This run uses the ASAP7 PDK with modified .lib files. The gates' delay, capacitance and power values were changed, so the results differ from those of the original ASAP7. The other PDK files (.lef, .gds, wire RC) are unchanged.

### config.mk
export PLATFORM = asap7
export DESIGN_NAME = matrix_sub_unit
export DESIGN_NICKNAME = d
export VERILOG_FILES = /design/src/rtl/matrix_sub_unit.sv
export SDC_FILE = /design/constraint.sdc
export NUM_CORES = 1
export LEC_CHECK = 0
export BC_NLDM_LIB_FILES = /design/modified/asap7sc7p5t_AO_RVT_FF_nldm_211120.lib /design/modified/asap7sc7p5t_INVBUF_RVT_FF_nldm_220122.lib /design/modified/asap7sc7p5t_OA_RVT_FF_nldm_211120.lib /design/modified/asap7sc7p5t_SIMPLE_RVT_FF_nldm_211120.lib /design/modified/asap7sc7p5t_SEQ_RVT_FF_nldm_220123.lib
export BUFFER_PORTS_ARGS = -buffer_cell BUFx4_ASAP7_75t_R
export CELL_PAD_IN_SITES_DETAIL_PLACEMENT = 1
export CELL_PAD_IN_SITES_GLOBAL_PLACEMENT = 1
export CORE_ASPECT_RATIO = 1.2
export CORE_UTILIZATION = 35
export CORNER = BC
export DETAILED_ROUTE_END_ITERATION = 16
export PLACE_DENSITY_LB_ADDON = 0.1
export SKIP_LAST_GASP = 1
export SYNTH_ARGS = -nofsm -noshare
export SYNTH_HDL_FRONTEND = slang
export SYNTH_SLANG_ARGS = --single-unit
### constraint.sdc
# times in ps, capacitances in fF
create_clock -name clk -period 274 [get_ports clk]
set_input_delay 27.4 -clock clk [delete_from_list [all_inputs] [get_ports clk]]
set_output_delay 27.4 -clock clk [all_outputs]
set_load 2 [all_outputs]
### src/rtl/matrix_sub_unit.sv
// Streams an n-by-n matrix subtraction, one element pair at a time.
// Each accepted (a, b) pair produces a registered difference with a signed
// overflow flag. A one-entry output register gives full throughput under
// backpressure. The per-operation status is kept in two sticky flags:
// ovf_any, and err_size for an illegal start request.
module matrix_sub_unit #(
  parameter int DW    = 8,
  parameter int MAX_N = 5
) (
  input  logic          clk,
  input  logic          rst,
  input  logic          start,
  input  logic [2:0]    size,
  input  logic [DW-1:0] a,
  input  logic [DW-1:0] b,
  input  logic          in_valid,
  output logic          in_ready,
  output logic [DW-1:0] diff,
  output logic          ovf,
  output logic          out_valid,
  input  logic          out_ready,
  output logic          busy,
  output logic          done,
  output logic          ovf_any,
  output logic          err_size
);

  localparam int CW = $clog2(MAX_N * MAX_N + 1);
  localparam logic [CW-1:0] ONE = CW'(1);

  typedef enum logic [1:0] {IDLE, RUN, DRAIN, FIN} state_t;

  state_t        state, state_nxt;
  logic [CW-1:0] total;
  logic [CW-1:0] cnt;
  logic [5:0]    sq;
  logic          legal;
  logic          in_hs;
  logic          out_hs;
  logic          last_in;
  logic [DW-1:0] res;
  logic          res_ovf;

  assign sq      = {3'b000, size} * {3'b000, size};
  assign legal   = (size != 3'd0) && (int'(size) <= MAX_N);
  assign res     = a - b;
  assign res_ovf = (a[DW-1] != b[DW-1]) && (res[DW-1] != a[DW-1]);

  assign in_ready = (state == RUN) && (!out_valid || out_ready);
  assign in_hs    = in_valid && in_ready;
  assign out_hs   = out_valid && out_ready;
  assign last_in  = in_hs && (cnt == total - ONE);
  assign busy     = (state != IDLE);
  assign done     = (state == FIN);

  // State register.
  always_ff @(posedge clk) begin
    if (rst) state <= IDLE;
    else     state <= state_nxt;
  end

  // Next-state logic: run until the last pair is accepted, drain it, then pulse done.
  always_comb begin
    state_nxt = state;
    case (state)
      IDLE:    if (start) state_nxt = legal ? RUN : FIN;
      RUN:     if (last_in) state_nxt = DRAIN;
      DRAIN:   if (out_hs) state_nxt = FIN;
      FIN:     state_nxt = IDLE;
      default: state_nxt = IDLE;
    endcase
  end

  // Datapath: latch the request, count pairs, hold or replace the output register, and collect sticky flags.
  always_ff @(posedge clk) begin
    if (rst) begin
      total     <= '0;
      cnt       <= '0;
      diff      <= '0;
      ovf       <= 1'b0;
      out_valid <= 1'b0;
      ovf_any   <= 1'b0;
      err_size  <= 1'b0;
    end else begin
      if (state == IDLE && start) begin
        ovf_any <= 1'b0;
        if (legal) begin
          total    <= CW'(sq);
          cnt      <= '0;
          err_size <= 1'b0;
        end else begin
          err_size <= 1'b1;
        end
      end
      if (in_hs) begin
        diff      <= res;
        ovf       <= res_ovf;
        out_valid <= 1'b1;
        cnt       <= cnt + ONE;
        ovf_any   <= ovf_any | res_ovf;
      end else if (out_hs) begin
        out_valid <= 1'b0;
      end
    end
  end

endmodule

### asap7_excerpts/config.mk
# Excerpt of asap7/config.mk
# The design's config.mk overrides what is set with ?=.
export DONT_USE_CELLS          = *x1p*_ASAP7* *xp*_ASAP7*
export DONT_USE_CELLS          += SDF* ICG*
export IO_PLACER_H             ?= M4
export IO_PLACER_V             ?= M5
export MIN_ROUTING_LAYER       ?= M2
export MIN_CLK_ROUTING_LAYER   ?= M4
export MAX_ROUTING_LAYER       ?= M7
### asap7_excerpts/tech.lef
# Excerpt of asap7/lef/asap7_tech_1x_201209.lef
LAYER M1
  TYPE ROUTING ;
  DIRECTION VERTICAL ;
  PITCH 0.036 ;
  WIDTH 0.018 ;
END M1
LAYER M2
  TYPE ROUTING ;
  DIRECTION HORIZONTAL ;
  WIDTH 0.018 ;
  PITCH 0.045 0.036 ;
END M2
LAYER M3
  TYPE ROUTING ;
  DIRECTION VERTICAL ;
  PITCH 0.036 ;
  WIDTH 0.018 ;
END M3
LAYER M4
  TYPE ROUTING ;
  DIRECTION HORIZONTAL ;
  PITCH 0.048 ;
  WIDTH 0.024 ;
END M4
LAYER M5
  TYPE ROUTING ;
  DIRECTION VERTICAL ;
  PITCH 0.048 ;
  WIDTH 0.024 ;
END M5
LAYER M6
  TYPE ROUTING ;
  DIRECTION HORIZONTAL ;
  PITCH 0.064 ;
  WIDTH 0.032 ;
END M6
LAYER M7
  TYPE ROUTING ;
  DIRECTION VERTICAL ;
  PITCH 0.064 ;
  WIDTH 0.032 ;
  TYPE ROUTING ;
  DIRECTION VERTICAL ;
END M7
# Excerpt of asap7/lef/asap7sc7p5t_28_R_1x_220121a.lef
SITE asap7sc7p5t
  CLASS CORE ;
  SIZE 0.054 BY 0.270 ;
END asap7sc7p5t
### asap7_excerpts/setRC.tcl
# Excerpt of asap7/setRC.tcl
# Resistance in kohm and capacitance in fF, per um of wire. Final timing uses extracted values instead.
set_layer_rc -layer M2 -resistance 4.62311E-02 -capacitance 1.84542E-01
set_layer_rc -layer M3 -resistance 3.63251E-02 -capacitance 1.53955E-01
set_layer_rc -layer M4 -resistance 2.03083E-02 -capacitance 1.89434E-01
set_layer_rc -layer M5 -resistance 1.93005E-02 -capacitance 1.71593E-01
set_layer_rc -layer M6 -resistance 1.18619E-02 -capacitance 1.76146E-01
set_layer_rc -layer M7 -resistance 1.25311E-02 -capacitance 1.47030E-01
set_wire_rc -signal -resistance 3.23151E-02 -capacitance 1.73323E-01
set_wire_rc -clock -resistance 5.13971E-02 -capacitance 1.44549E-01
### asap7_excerpts/modified/cells.lib
/* Modified .lib (not the original ASAP7 values) */
/* Excerpt of the modified library that the flow read. It holds, for a selection of cell families,
   the type with the most total area after synthesis (run 1). Some cells of the worst setup path
   after layout (run 1) are included. Some of that path's arcs have their delay table, with only the
   index points near the path's slews and loads. Where several tables fit an arc's edges, the
   slowest sets its delay; tables that set no delay on this path are left out. Further tables are
   examples, with their first few index points only. Units and nominal conditions, the same in each
   file, are given once. Everything else is left out. */
/* /design/modified/asap7sc7p5t_AO_RVT_FF_nldm_211120.lib (modified) */
library (asap7sc7p5t_AO_RVT_FF_nldm_211120) {
  delay_model : table_lookup;
  capacitive_load_unit (1,ff);
  leakage_power_unit : "1pW";
  time_unit : "1ps";
  voltage_unit : "1V";
  nom_voltage : 0.77;
  lu_table_template (delay_template_7x7_x1) {
    variable_1 : input_net_transition;
    variable_2 : total_output_net_capacitance;
  }
  cell (AO21x1_ASAP7_75t_R) {
    area : 0.08748;
    leakage_power () {
      value : 93.4972;
    }
    pin (Y) {
      direction : output;
      function : "(A1 * A2) + (B)";
      max_capacitance : 46.08;
      timing () {
        related_pin : "A1";
        timing_sense : positive_unate;
        timing_type : combinational;
        cell_fall (delay_template_7x7_x1) {
          index_1 ("5, 10");
          index_2 ("1.44, 2.88");
          values ( \
            "12.002, 14.7636", \
            "13.0906, 15.8557" \
          );
        }
      }
    }
    pin (A1) {
      direction : input;
      capacitance : 0.626208;
    }
    pin (A2) {
      direction : input;
      capacitance : 0.640515;
    }
    pin (B) {
      direction : input;
      capacitance : 0.640808;
    }
  }
  cell (AO32x1_ASAP7_75t_R) {
    area : 0.11664;
    pin (Y) {
      direction : output;
      function : "(A1 * A2 * A3) + (B1 * B2)";
      max_capacitance : 46.08;
      timing () {
        related_pin : "B1";
        timing_sense : positive_unate;
        timing_type : combinational;
        when : "(A1 * A2 * !A3 * B2)";
        cell_fall (delay_template_7x7_x1) {
          index_1 ("5, 10");
          index_2 ("0.72, 1.44");
          values ( \
            "14.9147, 16.6931", \
            "15.8671, 17.6646" \
          );
        }
      }
    }
    pin (A1) {
      direction : input;
      capacitance : 0.561492;
    }
    pin (A2) {
      direction : input;
      capacitance : 0.474434;
    }
    pin (A3) {
      direction : input;
      capacitance : 0.522622;
    }
    pin (B1) {
      direction : input;
      capacitance : 0.490768;
    }
    pin (B2) {
      direction : input;
      capacitance : 0.44752;
    }
  }
}
/* /design/modified/asap7sc7p5t_INVBUF_RVT_FF_nldm_220122.lib (modified) */
library (asap7sc7p5t_INVBUF_RVT_FF_nldm_211120) {
  lu_table_template (delay_template_7x7_x1) {
    variable_1 : input_net_transition;
    variable_2 : total_output_net_capacitance;
  }
  power_lut_template (power_template_7x7_x1) {
    variable_1 : input_transition_time;
    variable_2 : total_output_net_capacitance;
  }
  cell (BUFx2_ASAP7_75t_R) {
    area : 0.0729;
    leakage_power () {
      value : 70.4527;
    }
    pin (Y) {
      direction : output;
      function : "A";
      max_capacitance : 92.16;
      timing () {
        related_pin : "A";
        timing_sense : positive_unate;
        timing_type : combinational;
        cell_rise (delay_template_7x7_x1) {
          index_1 ("5, 10");
          index_2 ("1.44, 2.88, 5.76");
          values ( \
            "6.4165, 7.5729, 9.62345", \
            "7.1875, 8.34095, 10.3927" \
          );
        }
      }
    }
    pin (A) {
      direction : input;
      capacitance : 0.732843;
    }
  }
  cell (INVx1_ASAP7_75t_R) {
    area : 0.04374;
    leakage_power () {
      value : 25.1145;
    }
    pin (Y) {
      direction : output;
      function : "!A";
      max_capacitance : 46.08;
      timing () {
        related_pin : "A";
        timing_sense : negative_unate;
        timing_type : combinational;
        cell_fall (delay_template_7x7_x1) {
          index_1 ("40, 80");
          index_2 ("2.88, 5.76, 11.52");
          values ( \
            "12.5252, 18.2574, 27.4076", \
            "16.0941, 23.87, 35.5335" \
          );
        }
      }
      internal_power () {
        related_pin : "A";
        rise_power (power_template_7x7_x1) {
          index_1 ("5, 10, 20");
          index_2 ("0.72, 1.44, 2.88");
          values ( \
            "0.187337, 0.19294, 0.197537", \
            "0.180373, 0.183745, 0.187158", \
            "0.182806, 0.184123, 0.185222" \
          );
        }
      }
    }
    pin (A) {
      direction : input;
      capacitance : 0.916179;
    }
  }
}
/* /design/modified/asap7sc7p5t_OA_RVT_FF_nldm_211120.lib (modified) */
library (asap7sc7p5t_OA_RVT_FF_nldm_211120) {
  lu_table_template (delay_template_7x7_x1) {
    variable_1 : input_net_transition;
    variable_2 : total_output_net_capacitance;
  }
  power_lut_template (power_template_7x7_x1) {
    variable_1 : input_transition_time;
    variable_2 : total_output_net_capacitance;
  }
  cell (OA211x2_ASAP7_75t_R) {
    area : 0.11664;
    leakage_power () {
      value : 138.436;
    }
    pin (Y) {
      direction : output;
      function : "(A1 * B * C) + (A2 * B * C)";
      max_capacitance : 92.16;
      timing () {
        related_pin : "C";
        timing_sense : positive_unate;
        timing_type : combinational;
        when : "(A1 * A2 * B)";
        cell_fall (delay_template_7x7_x1) {
          index_1 ("40, 80");
          index_2 ("1.44, 2.88");
          values ( \
            "26.9417, 28.9597", \
            "35.2624, 37.4095" \
          );
        }
      }
      internal_power () {
        related_pin : "C";
        when : "(!A1 * A2 * B)";
        rise_power (power_template_7x7_x1) {
          index_1 ("5, 10, 20");
          index_2 ("1.44, 2.88, 5.76");
          values ( \
            "0.304757, 0.312724, 0.324987", \
            "0.301931, 0.309629, 0.321997", \
            "0.298423, 0.304926, 0.308719" \
          );
        }
      }
    }
    pin (A1) {
      direction : input;
      capacitance : 0.638576;
    }
    pin (A2) {
      direction : input;
      capacitance : 0.673094;
    }
    pin (B) {
      direction : input;
      capacitance : 0.51568;
    }
    pin (C) {
      direction : input;
      capacitance : 0.527768;
    }
  }
}
/* /design/modified/asap7sc7p5t_SIMPLE_RVT_FF_nldm_211120.lib (modified) */
library (asap7sc7p5t_SIMPLE_RVT_FF_nldm_250407) {
  lu_table_template (delay_template_7x7) {
    variable_1 : input_net_transition;
    variable_2 : total_output_net_capacitance;
  }
  cell (AND3x1_ASAP7_75t_R) {
    area : 0.08748;
    cell_leakage_power : 61.903;
    leakage_power () {
      value : 61.903;
    }
    pin (Y) {
      direction : output;
      function : "(A * B * C)";
      max_capacitance : 46.08;
    }
    pin (A) {
      direction : input;
      capacitance : 0.712121;
    }
    pin (B) {
      direction : input;
      capacitance : 0.667567;
    }
    pin (C) {
      direction : input;
      capacitance : 0.703505;
    }
  }
  cell (AND4x1_ASAP7_75t_R) {
    area : 0.10206;
    pin (Y) {
      direction : output;
      function : "(A * B * C * D)";
      max_capacitance : 46.08;
      timing () {
        related_pin : "B";
        timing_sense : positive_unate;
        timing_type : combinational;
        cell_fall (delay_template_7x7) {
          index_1 ("10, 20, 40");
          index_2 ("11.52, 23.04, 46.08");
          values ( \
            "22.9169, 38.8899, 70.8048", \
            "24.6166, 40.5991, 72.5238", \
            "26.9657, 42.9405, 74.871" \
          );
        }
      }
    }
    pin (A) {
      direction : input;
      capacitance : 0.716773;
    }
    pin (B) {
      direction : input;
      capacitance : 0.669106;
    }
    pin (C) {
      direction : input;
      capacitance : 0.667201;
    }
    pin (D) {
      direction : input;
      capacitance : 0.686761;
    }
  }
  cell (MAJx2_ASAP7_75t_R) {
    area : 0.13122;
    cell_leakage_power : 101.935;
    leakage_power () {
      value : 101.935;
    }
    pin (Y) {
      direction : output;
      function : "(A * B) + (A * C) + (B * C)";
      max_capacitance : 92.16;
      timing () {
        related_pin : "A";
        timing_sense : positive_unate;
        timing_type : combinational;
        cell_rise (delay_template_7x7) {
          index_1 ("5, 10");
          index_2 ("1.44, 2.88");
          values ( \
            "11.8895, 13.729", \
            "12.9229, 14.7595" \
          );
        }
      }
    }
    pin (A) {
      direction : input;
      capacitance : 0.673291;
    }
    pin (B) {
      direction : input;
      capacitance : 1.27571;
    }
    pin (C) {
      direction : input;
      capacitance : 1.0986;
    }
  }
  cell (NAND2x1_ASAP7_75t_R) {
    area : 0.08748;
    cell_leakage_power : 83.246;
    leakage_power () {
      value : 83.246;
    }
    pin (Y) {
      direction : output;
      function : "(!A) + (!B)";
      max_capacitance : 46.08;
      timing () {
        related_pin : "A";
        timing_sense : negative_unate;
        timing_type : combinational;
        cell_rise (delay_template_7x7) {
          index_1 ("5, 10, 20");
          index_2 ("0.72, 1.44, 2.88");
          values ( \
            "5.35091, 6.73247, 9.41802", \
            "6.48185, 7.87166, 10.5755", \
            "8.48307, 10.1367, 12.9472" \
          );
        }
      }
    }
    pin (A) {
      direction : input;
      capacitance : 1.40267;
    }
    pin (B) {
      direction : input;
      capacitance : 1.40471;
    }
  }
  cell (NOR2x1_ASAP7_75t_R) {
    area : 0.08748;
    cell_leakage_power : 66.9744;
    leakage_power () {
      value : 66.9744;
    }
    pin (Y) {
      direction : output;
      function : "(!A * !B)";
      max_capacitance : 46.08;
      timing () {
        related_pin : "A";
        timing_sense : negative_unate;
        timing_type : combinational;
        cell_rise (delay_template_7x7) {
          index_1 ("5, 10, 20");
          index_2 ("0.72, 1.44, 2.88");
          values ( \
            "3.63815, 4.65107, 6.63221", \
            "4.29164, 5.33689, 7.32794", \
            "5.13354, 6.37977, 8.59215" \
          );
        }
      }
    }
    pin (A) {
      direction : input;
      capacitance : 1.48164;
    }
    pin (B) {
      direction : input;
      capacitance : 1.5017;
    }
  }
  cell (OR3x1_ASAP7_75t_R) {
    area : 0.08748;
    cell_leakage_power : 113.578;
    leakage_power () {
      value : 113.578;
    }
    pin (Y) {
      direction : output;
      function : "(A) + (B) + (C)";
      max_capacitance : 46.08;
      timing () {
        related_pin : "A";
        timing_sense : positive_unate;
        timing_type : combinational;
        cell_rise (delay_template_7x7) {
          index_1 ("5, 10, 20");
          index_2 ("0.72, 1.44, 2.88");
          values ( \
            "6.49059, 7.84297, 10.3778", \
            "7.40493, 8.75901, 11.2987", \
            "8.65384, 10.0274, 12.6019" \
          );
        }
      }
    }
    pin (A) {
      direction : input;
      capacitance : 0.62101;
    }
    pin (B) {
      direction : input;
      capacitance : 0.582528;
    }
    pin (C) {
      direction : input;
      capacitance : 0.613955;
    }
  }
  cell (XOR2x2_ASAP7_75t_R) {
    area : 0.16038;
    cell_leakage_power : 223.962;
    leakage_power () {
      value : 223.962;
    }
    pin (Y) {
      direction : output;
      function : "(A * !B) + (!A * B)";
      max_capacitance : 92.16;
      timing () {
        related_pin : "A";
        timing_sense : non_unate;
        timing_type : combinational;
        cell_rise (delay_template_7x7) {
          index_1 ("5, 10, 20");
          index_2 ("1.44, 2.88, 5.76");
          values ( \
            "15.9602, 17.7464, 20.7871", \
            "16.974, 18.7631, 21.8032", \
            "18.7372, 20.5278, 23.5698" \
          );
        }
      }
    }
    pin (A) {
      direction : input;
      capacitance : 1.23482;
    }
    pin (B) {
      direction : input;
      capacitance : 1.34136;
    }
  }
}
/* /design/modified/asap7sc7p5t_SEQ_RVT_FF_nldm_220123.lib (modified) */
library (asap7sc7p5t_SEQ_RVT_FF_nldm_220123) {
  lu_table_template (delay_template_7x7) {
    variable_1 : input_net_transition;
    variable_2 : total_output_net_capacitance;
  }
  power_lut_template (passive_power_template_7x1) {
    variable_1 : input_transition_time;
  }
  cell (DFFHQNx1_ASAP7_75t_R) {
    area : 0.2916;
    leakage_power () {
      value : 149.191;
    }
    pin (QN) {
      direction : output;
      function : "IQN";
      max_capacitance : 46.08;
      timing () {
        related_pin : "CLK";
        timing_sense : non_unate;
        timing_type : rising_edge;
        cell_rise (delay_template_7x7) {
          index_1 ("5, 10, 20");
          index_2 ("5.76, 11.52, 23.04");
          values ( \
            "39.7701, 52.058, 75.4709", \
            "40.9712, 53.2691, 76.6731", \
            "42.9574, 55.2443, 78.6555" \
          );
        }
      }
    }
    pin (CLK) {
      direction : input;
      capacitance : 0.54811;
      internal_power () {
        when : "(!D * !QN)";
        fall_power (passive_power_template_7x1) {
          index_1 ("5, 10");
          values ( \
            "0.562052, 0.557515" \
          );
        }
      }
    }
    pin (D) {
      direction : input;
      capacitance : 0.652417;
    }
    ff (IQN,IQNN) {
      clocked_on : "CLK";
      next_state : "!D";
    }
  }
}
(results with the modified .lib)
# Yosys cells after proc, flatten, opt, wreduce, memory -nomap -nowiden
# Cells that the tools add are included.
[op_classes]
addsub = 3
n_mul = 1
n_lt_le_gt_ge = 1
n_eq_ne = 9
n_mux = 13
bitwise_logic = 1
reduce_logical = 18
[ops]
columns = ["op", "n"]
rows = [
  ["two-way mux 5 bit", 3],
  ["two-way mux 2 bit", 4],
  ["one-hot mux 2 bit (4 select lines)", 1],
  ["nonzero test 2 bit", 4],
  ["subtractor 8 bit", 1],
  ["logical AND 1 bit", 7],
  ["inequality test 2 bit, second input constant", 3],
  ["adder 5 x 1 -> 5 bit, second input constant", 1],
  ["== test 5 bit", 1],
  ["multiplier 3 x 3 -> 5 bit", 1],
  ["two-way mux 1 bit", 5],
  ["subtractor 5 x 1 -> 5 bit, second input constant", 1],
  ["== test 2 bit, second input constant", 2],
  ["AND reduction 2 bit", 2],
  ["<= comparator 3 bit, second input constant", 1],
  ["AND reduction 3 bit", 1],
  ["nonzero test 3 bit", 1],
  ["== test 2 x 1 -> 1 bit, second input constant", 1],
  ["logical NOT 2 bit", 1],
  ["inequality test 1 bit", 2],
  ["logical NOT 1 bit", 1],
  ["logical OR 1 bit", 1],
  ["bitwise OR 1 bit", 1],
]
[totals]
ff_bits = 24
input_bits = 24
out_inout_bits = 15
word_cells = 54

# Depth between registers and ports, before layout
# Gate-level depths: netlist (run 1).
[depth]
ltp_word = 7
mapped_depth = 8

# Worst setup path before layout (run 1)
# Ideal clock, no wire load.
[synth_timing]
path_type = "input -> register"
start = "input b[0]"
end = "register diff[6]"
setup_time_ps = 11.4
t_arrival_ps = 114.9
path_slack_ps = 147.7
stages = 7
path_buffers = 0
cell_sequence = "INVx1 NOR2x1 FAx1 MAJx2 AO221x1 AND5x1 OR3x1"
[synth_via]
elab_chain_len = 1
[synth_lines]
columns = ["item", "line_no", "text"]
rows = [
  ["from (decl)", "15", "input logic [DW-1:0] b,"],
  ["subtractor 8 bit", "46", "assign res = a - b;"],
  ["to (signal assigned)", "96", "diff <= res;"],
  ["to (decl)", "18", "output logic [DW-1:0] diff,"],
]
# Every way passes these cells.
# A chain may end at the register's enable or synchronous reset.

# Worst setup path in the final report (run 1)
[layout_timing]
start = "register state[0]"
end = "register state[1]"
[layout_via]
elab_chain_len = 6
elab_cells_between_ends = 12
classes_between = "6 x eq/ne; 1 x mux; 5 x reduce/logical"
[layout_lines]
columns = ["item", "line_no", "text"]
rows = [
  ["from (decl)", "33", "state_t state, state_nxt;"],
  ["from (signal assigned)", "59", "else state <= state_nxt;"],
  ["== test 2 x 1 -> 1 bit", "49, 65", ""],
  ["logical AND 1 bit", "49", "assign in_ready = (state == RUN) && (!out_valid || out_ready);"],
  ["logical AND 1 bit", "50", "assign in_hs = in_valid && in_ready;"],
  ["logical AND 1 bit", "52", "assign last_in = in_hs && (cnt == total - ONE);"],
  ["inequality test 2 bit (no source line)", "-", ""],
  ["AND reduction 3 bit (no source line)", "-", ""],
]
# Several ways; a longest one is shown, not always the timed one.

# The excerpt's cells in the synthesized netlist (run 1)
[synth_cell_usage]
columns = ["cell", "n", "total_area_um2"]
rows = [
  ["DFFHQNx1", 23, 6.707],
  ["INVx1", 36, 1.575],
  ["OA211x2", 12, 1.400],
  ["AND3x1", 11, 0.962],
  ["AO21x1", 11, 0.962],
  ["XOR2x2", 6, 0.962],
  ["OR3x1", 10, 0.875],
  ["NAND2x1", 9, 0.787],
  ["NOR2x1", 7, 0.612],
  ["MAJx2", 4, 0.525],
  ["AO32x1", 4, 0.467],
  ["BUFx2", 6, 0.437],
  ["AND4x1", 3, 0.306],
  ["types not in the excerpt (19)", 58, 7.377],
  ["all cells", 200, 23.955],
]

# Slew, load and delay along the final worst setup path (run 1)
# Loads are pin plus wire capacitance. Wire resistance can move a delay away from a plain table lookup.
[layout_launch]
path_type = "register -> register"
launch_clock_arrival_ps = 18.3
[layout_path_arcs]
columns = ["cell", "pins", "edges", "input_wire_delay_ps", "in_slew_ps", "output_load_fF", "cell_delay_ps"]
rows = [
  ["DFFHQNx1", "CLK to QN", "rise to rise", 0.0, 15.7, 9.26, 49.2],
  ["INVx1", "A to Y", "rise to fall", 0.8, 49.7, 3.65, 15.0],
  ["AND4x1", "B to Y", "fall to fall", 0.2, 19.8, 16.85, 30.5],
  ["OA211x2", "C to Y", "fall to fall", 1.5, 55.6, 0.65, 29.0],
  ["AO21x1", "A1 to Y", "fall to fall", 0.0, 6.9, 1.96, 13.3],
  ["AO32x1", "B1 to Y", "fall to fall", 0.1, 9.8, 0.80, 16.0],
]
[layout_path_end]
t_arrival_ps = 174.0
required_time_ps = 291.9
path_slack_ps = 117.9

(results with the modified .lib)
==> impl_metrics.json, run 1 <==
{
  "status": "finished clean",
  "place_congestion": 0.527,
  "first_iter_violations": 27,
  "min_path_type": "in -> reg",
  "clock_skew_ps": 1.47,
  "cp_top_family": "compound AO/OA/AOI/OAI gates",
  "synth_cells": 200,
  "io_pins": 39,
  "netlist_area_um2": 24.0,
  "slowest_delay_ps": 49,
  "setup_viol": 0,
  "required_ps": 292,
  "ys_ff_latch": 23,
  "maxCapViolCount": 0,
  "clk_latency_ps": 18,
  "fp.coreArea_um2": 66.9,
  "ys.warnings.count": 1,
  "clock_path_buffers": 2,
  "cts_buffers": 3,
  "fin_crit_sh_pct": 57.0,
  "vias": 1761,
  "hold_start": "rst",
  "detail-route-antenna-nets": 0,
  "hold_buffers": 0,
  "r2r.worst_path.cells": 5,
  "synth_area_leader_cell": "DFFHQNx1",
  "track_usage_pct": 5.56,
  "pwr-share-seq_pct": 37.0,
  "min_path_cells": 2,
  "m3WireLength_um": 233,
  "grt_pass1_vias": 1816,
  "clock-sinks": 23,
  "p_int_uw": 214,
  "leakage_nw": 20.1,
  "antenna_cells": 0,
  "arrival_ps": 174,
  "path_class": "reg -> reg",
  "avgRoutedWirePerCell_um": 1.52,
  "hold_end": "cnt[2]$_SDFFE_PP0P_",
  "slew_violations": 0,
  "ys_types": 32,
  "initial_core_util_pct": 35.8,
  "viasPerCell": 5.85,
  "worst_pin_slew_ps": 67.4,
  "gr-total-overflow": 0,
  "nets": 261,
  "path_clk_slew_ps": 16,
  "grt_max_degree": 18,
  "synth-seq-area-share_pct": 28.0,
  "synth-compound-area-share_pct": 29.2,
  "placed_area_um2": 29.2,
  "synthXorXnorAreaFrac_pct": 8.83,
  "htreeDepth": 1,
  "synthTopCellsByArea": "DFFHQNx1, INVx1, OA211x2",
  "clkPwrFrac_pct": 19.6,
  "syn_nets": 225,
  "first_pass_iters": 2,
  "avgSynthCellArea_um2": 0.120,
  "r2r_start": "state[0]$_SDFFE_PP0P_",
  "worst_path_max_delay_cell": "DFFHQNx1",
  "end_kind": "flop",
  "core.rowCount": 33,
  "dieArea_um2": 106,
  "finalHoldViolCount": 0,
  "register_area_um2": 6.71,
  "wl_um": 459,
  "yosys.area_share.simple_pct": 22.2,
  "multi_input_area_um2": 15.1,
  "max-vdd-ir-drop_uv": 2150,
  "yosysTopAreaCellShare_pct": 28.0,
  "root_buffer": "BUFx2",
  "synth_fa_ha_area_share_pct": 3.04,
  "portBuffers": 38,
  "clock.fmax_mhz": 6410,
  "synth_comb_area_leader": "compound AO/OA/AOI/OAI gates",
  "die_y_um": 11.1,
  "rsz0062_at_grt": "false",
  "die_x_um": 9.55,
  "reg2reg_slack_ps": 118,
  "stdcell_area_um2": 29.5,
  "fillers": 457,
  "wl_m2_um": 176,
  "cts_tree": "done",
  "switchingPower_uw": 123,
  "critPathBufInv": 1,
  "m4_length_um": 29,
  "drive_above_1_share_pct": 39.6,
  "swShare_pct": 36.4,
  "area_growth_pct": 23.2,
  "power_frac_comb_pct": 43.4,
  "drc_errors": 0,
  "crit_chain": "INVx1 -> AND4x1 -> OA211x2 -> AO21x1 -> AO32x1",
  "grt_pass1_wl_um": 775,
  "tns_ps": 0,
  "dp_hpwl_um": 367,
  "start_kind": "flop",
  "crit_fanout": 17,
  "reg2reg_to": "state[1]$_SDFFE_PP0P_",
  "power_density_nw_per_um2": 11400,
  "min_period_ps": 156,
  "ctsResizeCount": 0,
  "cts_setup_buffers": 0,
  "slew_headroom_pct": 78.9
}
[cells by family after synthesis]
kind of cell | Yosys count
AOI/OAI and AO/OA | 58
xor gates and xnor gates | 13
adders and majority gates | 5
buffers and inverters | 43
DFF | 23
and+or+nand+nor | 58
[cell type report]
cell class | instances | share of cell area, %
sequential | 23 | 22.7
multi-input combinational | 134 | 51.3
clock buffer | 4 | 0.988
timing repair buffer | 38 | 13.1
tap | 66 | 6.52
inverter | 36 | 5.33
[power groups by stage]
stage          registers, mW  clock network (mW)  logic, mW
2_1_floorplan          0.122                   0      0.113
3_3_place_gp           0.128                   0      0.147
3_5_place_dp           0.128                   0      0.147
4_1_cts                0.125              0.0669      0.148
5_1_grt                0.125              0.0704      0.153
6_report               0.125              0.0658      0.146
[routing by layer]
metal  up-vias  GRT usage (%)  share of wire (%)
M1         754              -                  -
M2         927           11.5                 38
M3          60           11.5                 51
M4          20           1.82                6.3
M5           0           2.16                4.1
M6           0              0                  0
M7           -              0                  0
[state kept, by name (all words and copies together) (netlist names)]
name / flops
err_size: 1
ovf: 1
ovf_any: 1
out_valid: 1
total: 4
diff: 8
cnt: 5
state: 2
[stage by stage]
stage | hold slack (ps) | power (mW) | worst slack [ps] | instances | utilization (%)
after floorplan | 31.3 | 0.235 | 148 | 200 | -
after global placement | 35.3 | 0.275 | 117 | 297 | 43.7
after detailed placement | 35.5 | 0.276 | 115 | 297 | 43.7
after CTS | 17.5 | 0.339 | 117 | 301 | 44.1
after global routing | 17.0 | 0.349 | 113 | 301 | 44.1
final | 18.3 | 0.337 | 118 | 301 | 44.1
[worst max path at each step]
stage,startpoint,endpoint,slack [ps],cells after the start
after detailed placement,state[0]$_SDFFE_PP0P_,state[1]$_SDFFE_PP0P_,115,5
after global routing,state[0]$_SDFFE_PP0P_,state[1]$_SDFFE_PP0P_,113,5
after CTS,state[0]$_SDFFE_PP0P_,state[1]$_SDFFE_PP0P_,117,5
after floorplan,b[0],diff[6]$_SDFFE_PP0P_,148,7
final,state[0]$_SDFFE_PP0P_,state[1]$_SDFFE_PP0P_,118,5
after global placement,state[0]$_SDFFE_PP0P_,state[1]$_SDFFE_PP0P_,117,5
[cells in the mapped netlist, drive strengths merged]
library cell,number
OA21,6
XNOR2,7
BUF,7
OA211,12
OA31,2
AND3,11
AO211,1
NOR2,7
XOR2,6
AO32,4
OR2,7
OR3,10
OR4,2
AOI211,2
AO221,4
AO21,11
AND5,1
NOR3,2
OA22,1
AND4,3
AOI21,7
DFFHQN,23
INV,36
MAJ,4
AND2,6
FA,1
OAI21,6
AO22,2
NAND2,9
[layout by cell type, fill, tap and decap left out, types with 2 or more instances in the layout]
| cell type | n |
|---|---|
| DFFHQNx1 | 23 |
| OA21x2 | 6 |
| BUFx4 | 38 |
| OR4x1 | 2 |
| AND4x1 | 3 |
| NAND2x1 | 9 |
| OAI21x1 | 6 |
| AND2x2 | 6 |
| AO22x1 | 2 |
| OA211x2 | 12 |
| INVx1 | 36 |
| MAJx2 | 4 |
| AO21x1 | 11 |
| NOR2x1 | 7 |
| AO221x1 | 3 |
| AO32x1 | 4 |
| XOR2x2 | 6 |
| AOI21x1 | 7 |
| XNOR2x1 | 2 |
| OR2x2 | 7 |
| AOI211x1 | 2 |
| NOR3x1 | 2 |
| OR3x1 | 10 |
| OA31x2 | 2 |
| AND3x1 | 11 |
| XNOR2x2 | 5 |
| BUFx2 | 4 |
No activity file was read; power rests on OpenSTA's default activity.
==> run 2, diff against run 1 <==
==> constraint.sdc (replaced) <==
# times in ps, capacitances in fF
create_clock -name clk -period 160 [get_ports clk]
set_input_delay 16 -clock clk [delete_from_list [all_inputs] [get_ports clk]]
set_output_delay 16 -clock clk [all_outputs]
set_load 2 [all_outputs]
(results with the modified .lib)
==> impl_metrics.json, run 2 (synthesis results as in run 1) <==
{
  "status": "finished clean",
  "grt_pass1_wl_um": 819,
  "finalHoldViolCount": 0,
  "top_register": "diff",
  "dp_hpwl_um": 384,
  "grt_max_degree": 18,
  "min_path_type": "in -> reg",
  "min_path_cells": 2,
  "track_usage_pct": 5.97,
  "clock_skew_ps": 1.61,
  "crit_fanout": 10,
  "tns_ps": 0,
  "first_pass_iters": 4,
  "fin_cells": 305,
  "gr-total-overflow": 0,
  "drive_above_1_share_pct": 40.6,
  "fin_crit_sh_pct": 77.7,
  "layout_common_cells": "BUFx4, INVx1, DFFHQNx1",
  "dp_cells": 301,
  "hold_start": "rst",
  "path_class": "reg -> reg",
  "grt_pass1_vias": 1924,
  "htreeDepth": 1,
  "portBuffers": 38,
  "placed_area_um2": 29.6,
  "vias": 1803,
  "hold_end": "state[0]$_SDFFE_PP0P_",
  "die_y_um": 11.1,
  "clock_path_buffers": 2,
  "hold_buffers": 0,
  "core.rowCount": 33,
  "nets": 265,
  "wl_um": 480,
  "fp.coreArea_um2": 66.9,
  "r2r.worst_path.cells": 6,
  "slew_violations": 0,
  "path_clk_slew_ps": 16,
  "clock.fmax_mhz": 8040,
  "leakage_nw": 20.5,
  "reg2reg_to": "cnt[3]$_SDFFE_PP0P_",
  "avgRoutedWirePerCell_um": 1.57,
  "setup_viol": 0,
  "reg2reg_slack_ps": 36,
  "start_kind": "flop",
  "ctsResizeCount": 0,
  "rsz0062_at_grt": "false",
  "initial_core_util_pct": 35.8,
  "stdcell_area_um2": 29.9,
  "slew_headroom_pct": 81.4,
  "worst_pin_slew_ps": 59.4,
  "detail-route-antenna-nets": 0,
  "clock-sinks": 23,
  "antenna_cells": 0,
  "r2r_start": "out_valid$_SDFFE_PP0P_",
  "clk_latency_ps": 19,
  "cts_buffers": 3,
  "arrival_ps": 140,
  "viasPerCell": 5.91,
  "largest_reg_flops": 8,
  "area_growth_pct": 25.0,
  "end_kind": "flop",
  "dieArea_um2": 106,
  "power_density_nw_per_um2": 20100,
  "place_congestion": 0.523,
  "required_ps": 176,
  "die_x_um": 9.55,
  "max-vdd-ir-drop_uv": 4570,
  "maxCapViolCount": 0,
  "final_core_util_pct": 44.8,
  "drc_errors": 0,
  "cts_tree": "done",
  "root_buffer": "BUFx2",
  "top_regs": "diff: 8 flops, cnt: 5 flops, total: 4 flops",
  "final_common_cell": "BUFx4",
  "fillers": 458,
  "cts_setup_buffers": 0,
  "io_pins": 39,
  "first_iter_violations": 36,
  "min_period_ps": 124
}
## run 2: changes by cell type in the layout (fill, tap and decap cells not counted), sizes merged
| cell | previous run | this run |
|---|---|---|
| BUF | 42 | 46 |
## run 2: cell type report
cell class                      count  area [µm²]  share of cell area [%]
Sequential cell                    23        6.71                    22.4
Tap cell                           66        1.92                    6.43
Timing Repair Buffer               42        4.23                    14.1
Multi-Input combinational cell    134        15.1                    50.6
Clock buffer                        4       0.365                    1.22
Inverter                           36        1.57                    5.26
## run 2: critical path, stage by stage (launching register included)
cell and delay [ps]:
DFFHQNx1 35, OR2x2 12, AND4x1 24, BUFx3 13
AO21x1 15, AO221x1 15, INVx1 4
## run 2: report_power, final
| group | internal (mW) | switching, mW |
|---|---|---|
| combinational | 0.145 | 0.122 |
| sequential | 0.189 | 0.0170 |
| clock | 0.0552 | 0.0739 |
| total | 0.389 | 0.213 |
## run 2: per-stage QoR
stage	setup WS (ps)	total power, mW	hold slack, ps
2_1_floorplan	40.8	0.402	19.9
3_3_place_gp	33.7	0.479	27.3
3_5_place_dp	32.5	0.480	27.3
4_1_cts	36.0	0.606	6.09
5_1_grt	32.4	0.622	6.31
6_report	35.7	0.602	6.23
## run 2: worst max path at each step
stage / start / endpoint / slack (ps) / cells past startpoint
after floorplan: state[0]$_SDFFE_PP0P_ / ovf_any$_SDFFE_PP0P_ / 41 / 7
after global placement: b[0] / diff[6]$_SDFFE_PP0P_ / 34 / 8
after detailed placement: b[0] / diff[6]$_SDFFE_PP0P_ / 32 / 8
final: out_valid$_SDFFE_PP0P_ / cnt[3]$_SDFFE_PP0P_ / 36 / 6
after CTS: total[0]$_SDFFE_PP0P_ / state[1]$_SDFFE_PP0P_ / 36 / 5
after global routing: out_valid$_SDFFE_PP0P_ / cnt[3]$_SDFFE_PP0P_ / 32 / 6
## run 2: layer usage
metal  up-vias  routed length (µm)  GRT usage [%]
M1         762                   -              -
M7           -                   0              0
M5           0                  19           2.40
M4          22                  30           1.90
M2         954                 165           10.7
M3          65                 265           13.7
M6           0                   0              0
==> run 3, diff against run 2 <==
--- a/config.mk
+++ b/config.mk
@@ -5,6 +5,7 @@
 export SDC_FILE = /design/constraint.sdc
 export NUM_CORES = 1
 export LEC_CHECK = 0
+export ABC_AREA = 1
 export BC_NLDM_LIB_FILES = /design/modified/asap7sc7p5t_AO_RVT_FF_nldm_211120.lib /design/modified/asap7sc7p5t_INVBUF_RVT_FF_nldm_220122.lib /design/modified/asap7sc7p5t_OA_RVT_FF_nldm_211120.lib /design/modified/asap7sc7p5t_SIMPLE_RVT_FF_nldm_211120.lib /design/modified/asap7sc7p5t_SEQ_RVT_FF_nldm_220123.lib
 export BUFFER_PORTS_ARGS = -buffer_cell BUFx4_ASAP7_75t_R
 export CELL_PAD_IN_SITES_DETAIL_PLACEMENT = 1
==> constraint.sdc (replaced) <==
# times in ps, capacitances in fF
create_clock -name clk -period 110 [get_ports clk]
set_input_delay 11 -clock clk [delete_from_list [all_inputs] [get_ports clk]]
set_output_delay 11 -clock clk [all_outputs]
set_load 2 [all_outputs]
(results with the modified .lib)
==> impl_metrics.json, run 3 <==
{
  "die_x_um": 9.57,
  "crit_fanout": 6,
  "maxCapViolCount": 0,
  "vias": 1763,
  "io_pins": 39,
  "required_ps": 123,
  "top_register": "diff",
  "avgSynthCellArea_um2": 0.116,
  "yosysMostFrequentCell": "INVx1",
  "async_flop_share_pct": 0,
  "clock-sinks": 23,
  "initial_core_util_pct": 36.0,
  "synth_cells": 208,
  "nets": 293,
  "fin_crit_sh_pct": 100,
  "htreeDepth": 1,
  "dieArea_um2": 106,
  "first_pass_iters": 2,
  "end_kind": "flop",
  "status": "finished with violations",
  "max-vdd-ir-drop_uv": 6480,
  "path_class": "reg -> reg",
  "min_period_ps": 110,
  "grt_pass1_vias": 1858,
  "clock_path_buffers": 2,
  "drc_errors": 0,
  "synth_common_cells": "INVx1, NOR2x1, DFFHQNx1",
  "cts_tree": "done",
  "finalHoldViolCount": 0,
  "ys.flop_type": "DFFHQNx1",
  "first_iter_violations": 15,
  "power_density_nw_per_um2": 36500,
  "path_clk_slew_ps": 16,
  "whs_ps": 3.78,
  "slew_headroom_pct": 85.1,
  "largest_reg_flops": 8,
  "avgRoutedWirePerCell_um": 1.34,
  "report.power.total_mw": 1.16,
  "top_regs": "diff: 8 flops, cnt: 5 flops, total: 4 flops",
  "clk_latency_ps": 18,
  "ys_types": 31,
  "arrival_ps": 123,
  "layout_common_cells": "BUFx4, INVx1, NOR2x1",
  "grt_pass1_wl_um": 744,
  "cts_buffers": 3,
  "ys.warnings.count": 1,
  "place_congestion": 0.529,
  "rsz0062_at_grt": "true",
  "track_usage_pct": 5.40,
  "core.rowCount": 33,
  "detail-route-antenna-nets": 0,
  "grt_max_degree": 13,
  "violations": "negative setup slack",
  "drive_above_1_share_pct": 44.6,
  "clock_skew_ps": 1.46,
  "gr-total-overflow": 0,
  "portBuffers": 38,
  "worst_pin_slew_ps": 47.6,
  "start_kind": "flop",
  "yosysTopAreaCellShare_pct": 27.8,
  "die_y_um": 11.1,
  "antenna_cells": 0,
  "synth_area_leader_cell": "DFFHQNx1",
  "fin_ws_ps": -0.415,
  "synthTopCellsByArea": "DFFHQNx1, NOR2x1, OA21x2",
  "viasPerCell": 5.29,
  "leakage_nw": 22.7,
  "synth-seq-area-share_pct": 27.8,
  "wl_um": 446,
  "syn_nets": 233,
  "clock.fmax_mhz": 9060,
  "final_core_util_pct": 47.6,
  "final_common_cell": "BUFx4",
  "fp.coreArea_um2": 66.9,
  "slew_violations": 0,
  "dp_hpwl_um": 385,
  "netlist_area_um2": 24.1,
  "ys_ff_latch": 23,
  "root_buffer": "BUFx2",
  "setup_viol": 1,
  "area_growth_pct": 32.1,
  "min_path_type": "in -> reg"
}
==> run 3: changes by cell type in the layout (fill, tap and decap cells not counted), moves of 4 or more <==
cell and change:
NOR2x1 +18, OR3x1 -9, AND3x1 -7, OA21x2 +13, BUFx3 +15, INVx2 +7, OA211x2 -12, MAJx2 -4
XOR2x1 +4, OR2x2 -6, NAND2x1 +8, AOI21x1 +4
==> run 3: layout make-up <==
cell class,count,area (µm²)
clock buffers,4,0.292
well taps,66,1.92
repair buffers,59,5.76
multi-input cells,138,15.1
inverters,43,2.07
fillers,490,35.1
flip-flops and latches,23,6.72
==> run 3: cell families after synthesis <==
group                      synth area share [%]
buffers and inverters                      10.2
AOI/OAI and AO/OA                          25.1
xor gates and xnor gates                   10.2
and+or+nand+nor                            25.8
DFF                                        27.8
adders and majority gates                 0.847
==> run 3: path summary, 6_finish.rpt <==
path                          from  depth (start not counted)  slack, ps               endpoint
min                            rst                          3          4       ovf$_SDFFE_PP0P_
max reg2reg  total[0]$_SDFFE_PP0P_                          8       -0.4  state[1]$_SDFFE_PP0P_
max          total[0]$_SDFFE_PP0P_                          8       -0.4  state[1]$_SDFFE_PP0P_
min reg2reg   diff[0]$_SDFFE_PP0P_                          2         34   diff[0]$_SDFFE_PP0P_
==> run 3: worst max-delay path, stage by stage (launching register included) <==
cell and delay [ps]:
DFFHQNx1 30, BUFx3 9, XOR2x2 16, XOR2x2 16, NOR2x1 4, AOI21x1 9
NOR2x1 7, AND2x4 9, NOR2x2 3
==> run 3: through the flow <==
stage          setup WS (ps)  setup TNS (ps)  cells  instance area (µm²)
2_1_floorplan          -4.17           -23.2    208                 24.1
3_3_place_gp          0.0968               0    326                 31.2
3_5_place_dp          -0.526          -0.810    326                 31.2
4_1_cts               -0.817          -0.817    332                 31.7
5_1_grt                -3.67           -5.50    333                 31.8
6_report              -0.415          -0.415    333                 31.8
==> run 3: repair_timing <==
action / in CTS / in global routing
pin swaps: 3 / 5
endpoints found under the setup margin: 2 / 2
endpoints found under the hold margin: 3 / 0
resized for setup: 1 / 2
setup buffers: 1 / 2
hold buffers: 1 / 0
==> run 3: power by group <==
group	switching, mW	leakage [nW]	internal [mW]	total [mW]
logic	0.324	18.8	0.352	0.676
registers	0.0257	3.76	0.296	0.322
clock network	0.106	0.141	0.0573	0.163
total	0.455	22.7	0.705	1.16
==> run 3: per-layer routing <==
metal  wire [µm]  share of wire (%)  GRT usage (%)  up-vias
M1             -                  -              -      760
M2           159                 36           9.75      927
M3           238                 53           12.3       54
M4            27                6.1           1.74       22
M5            20                4.5           2.20        0
M6             0                  0              0        0
M7             0                  0              0        -
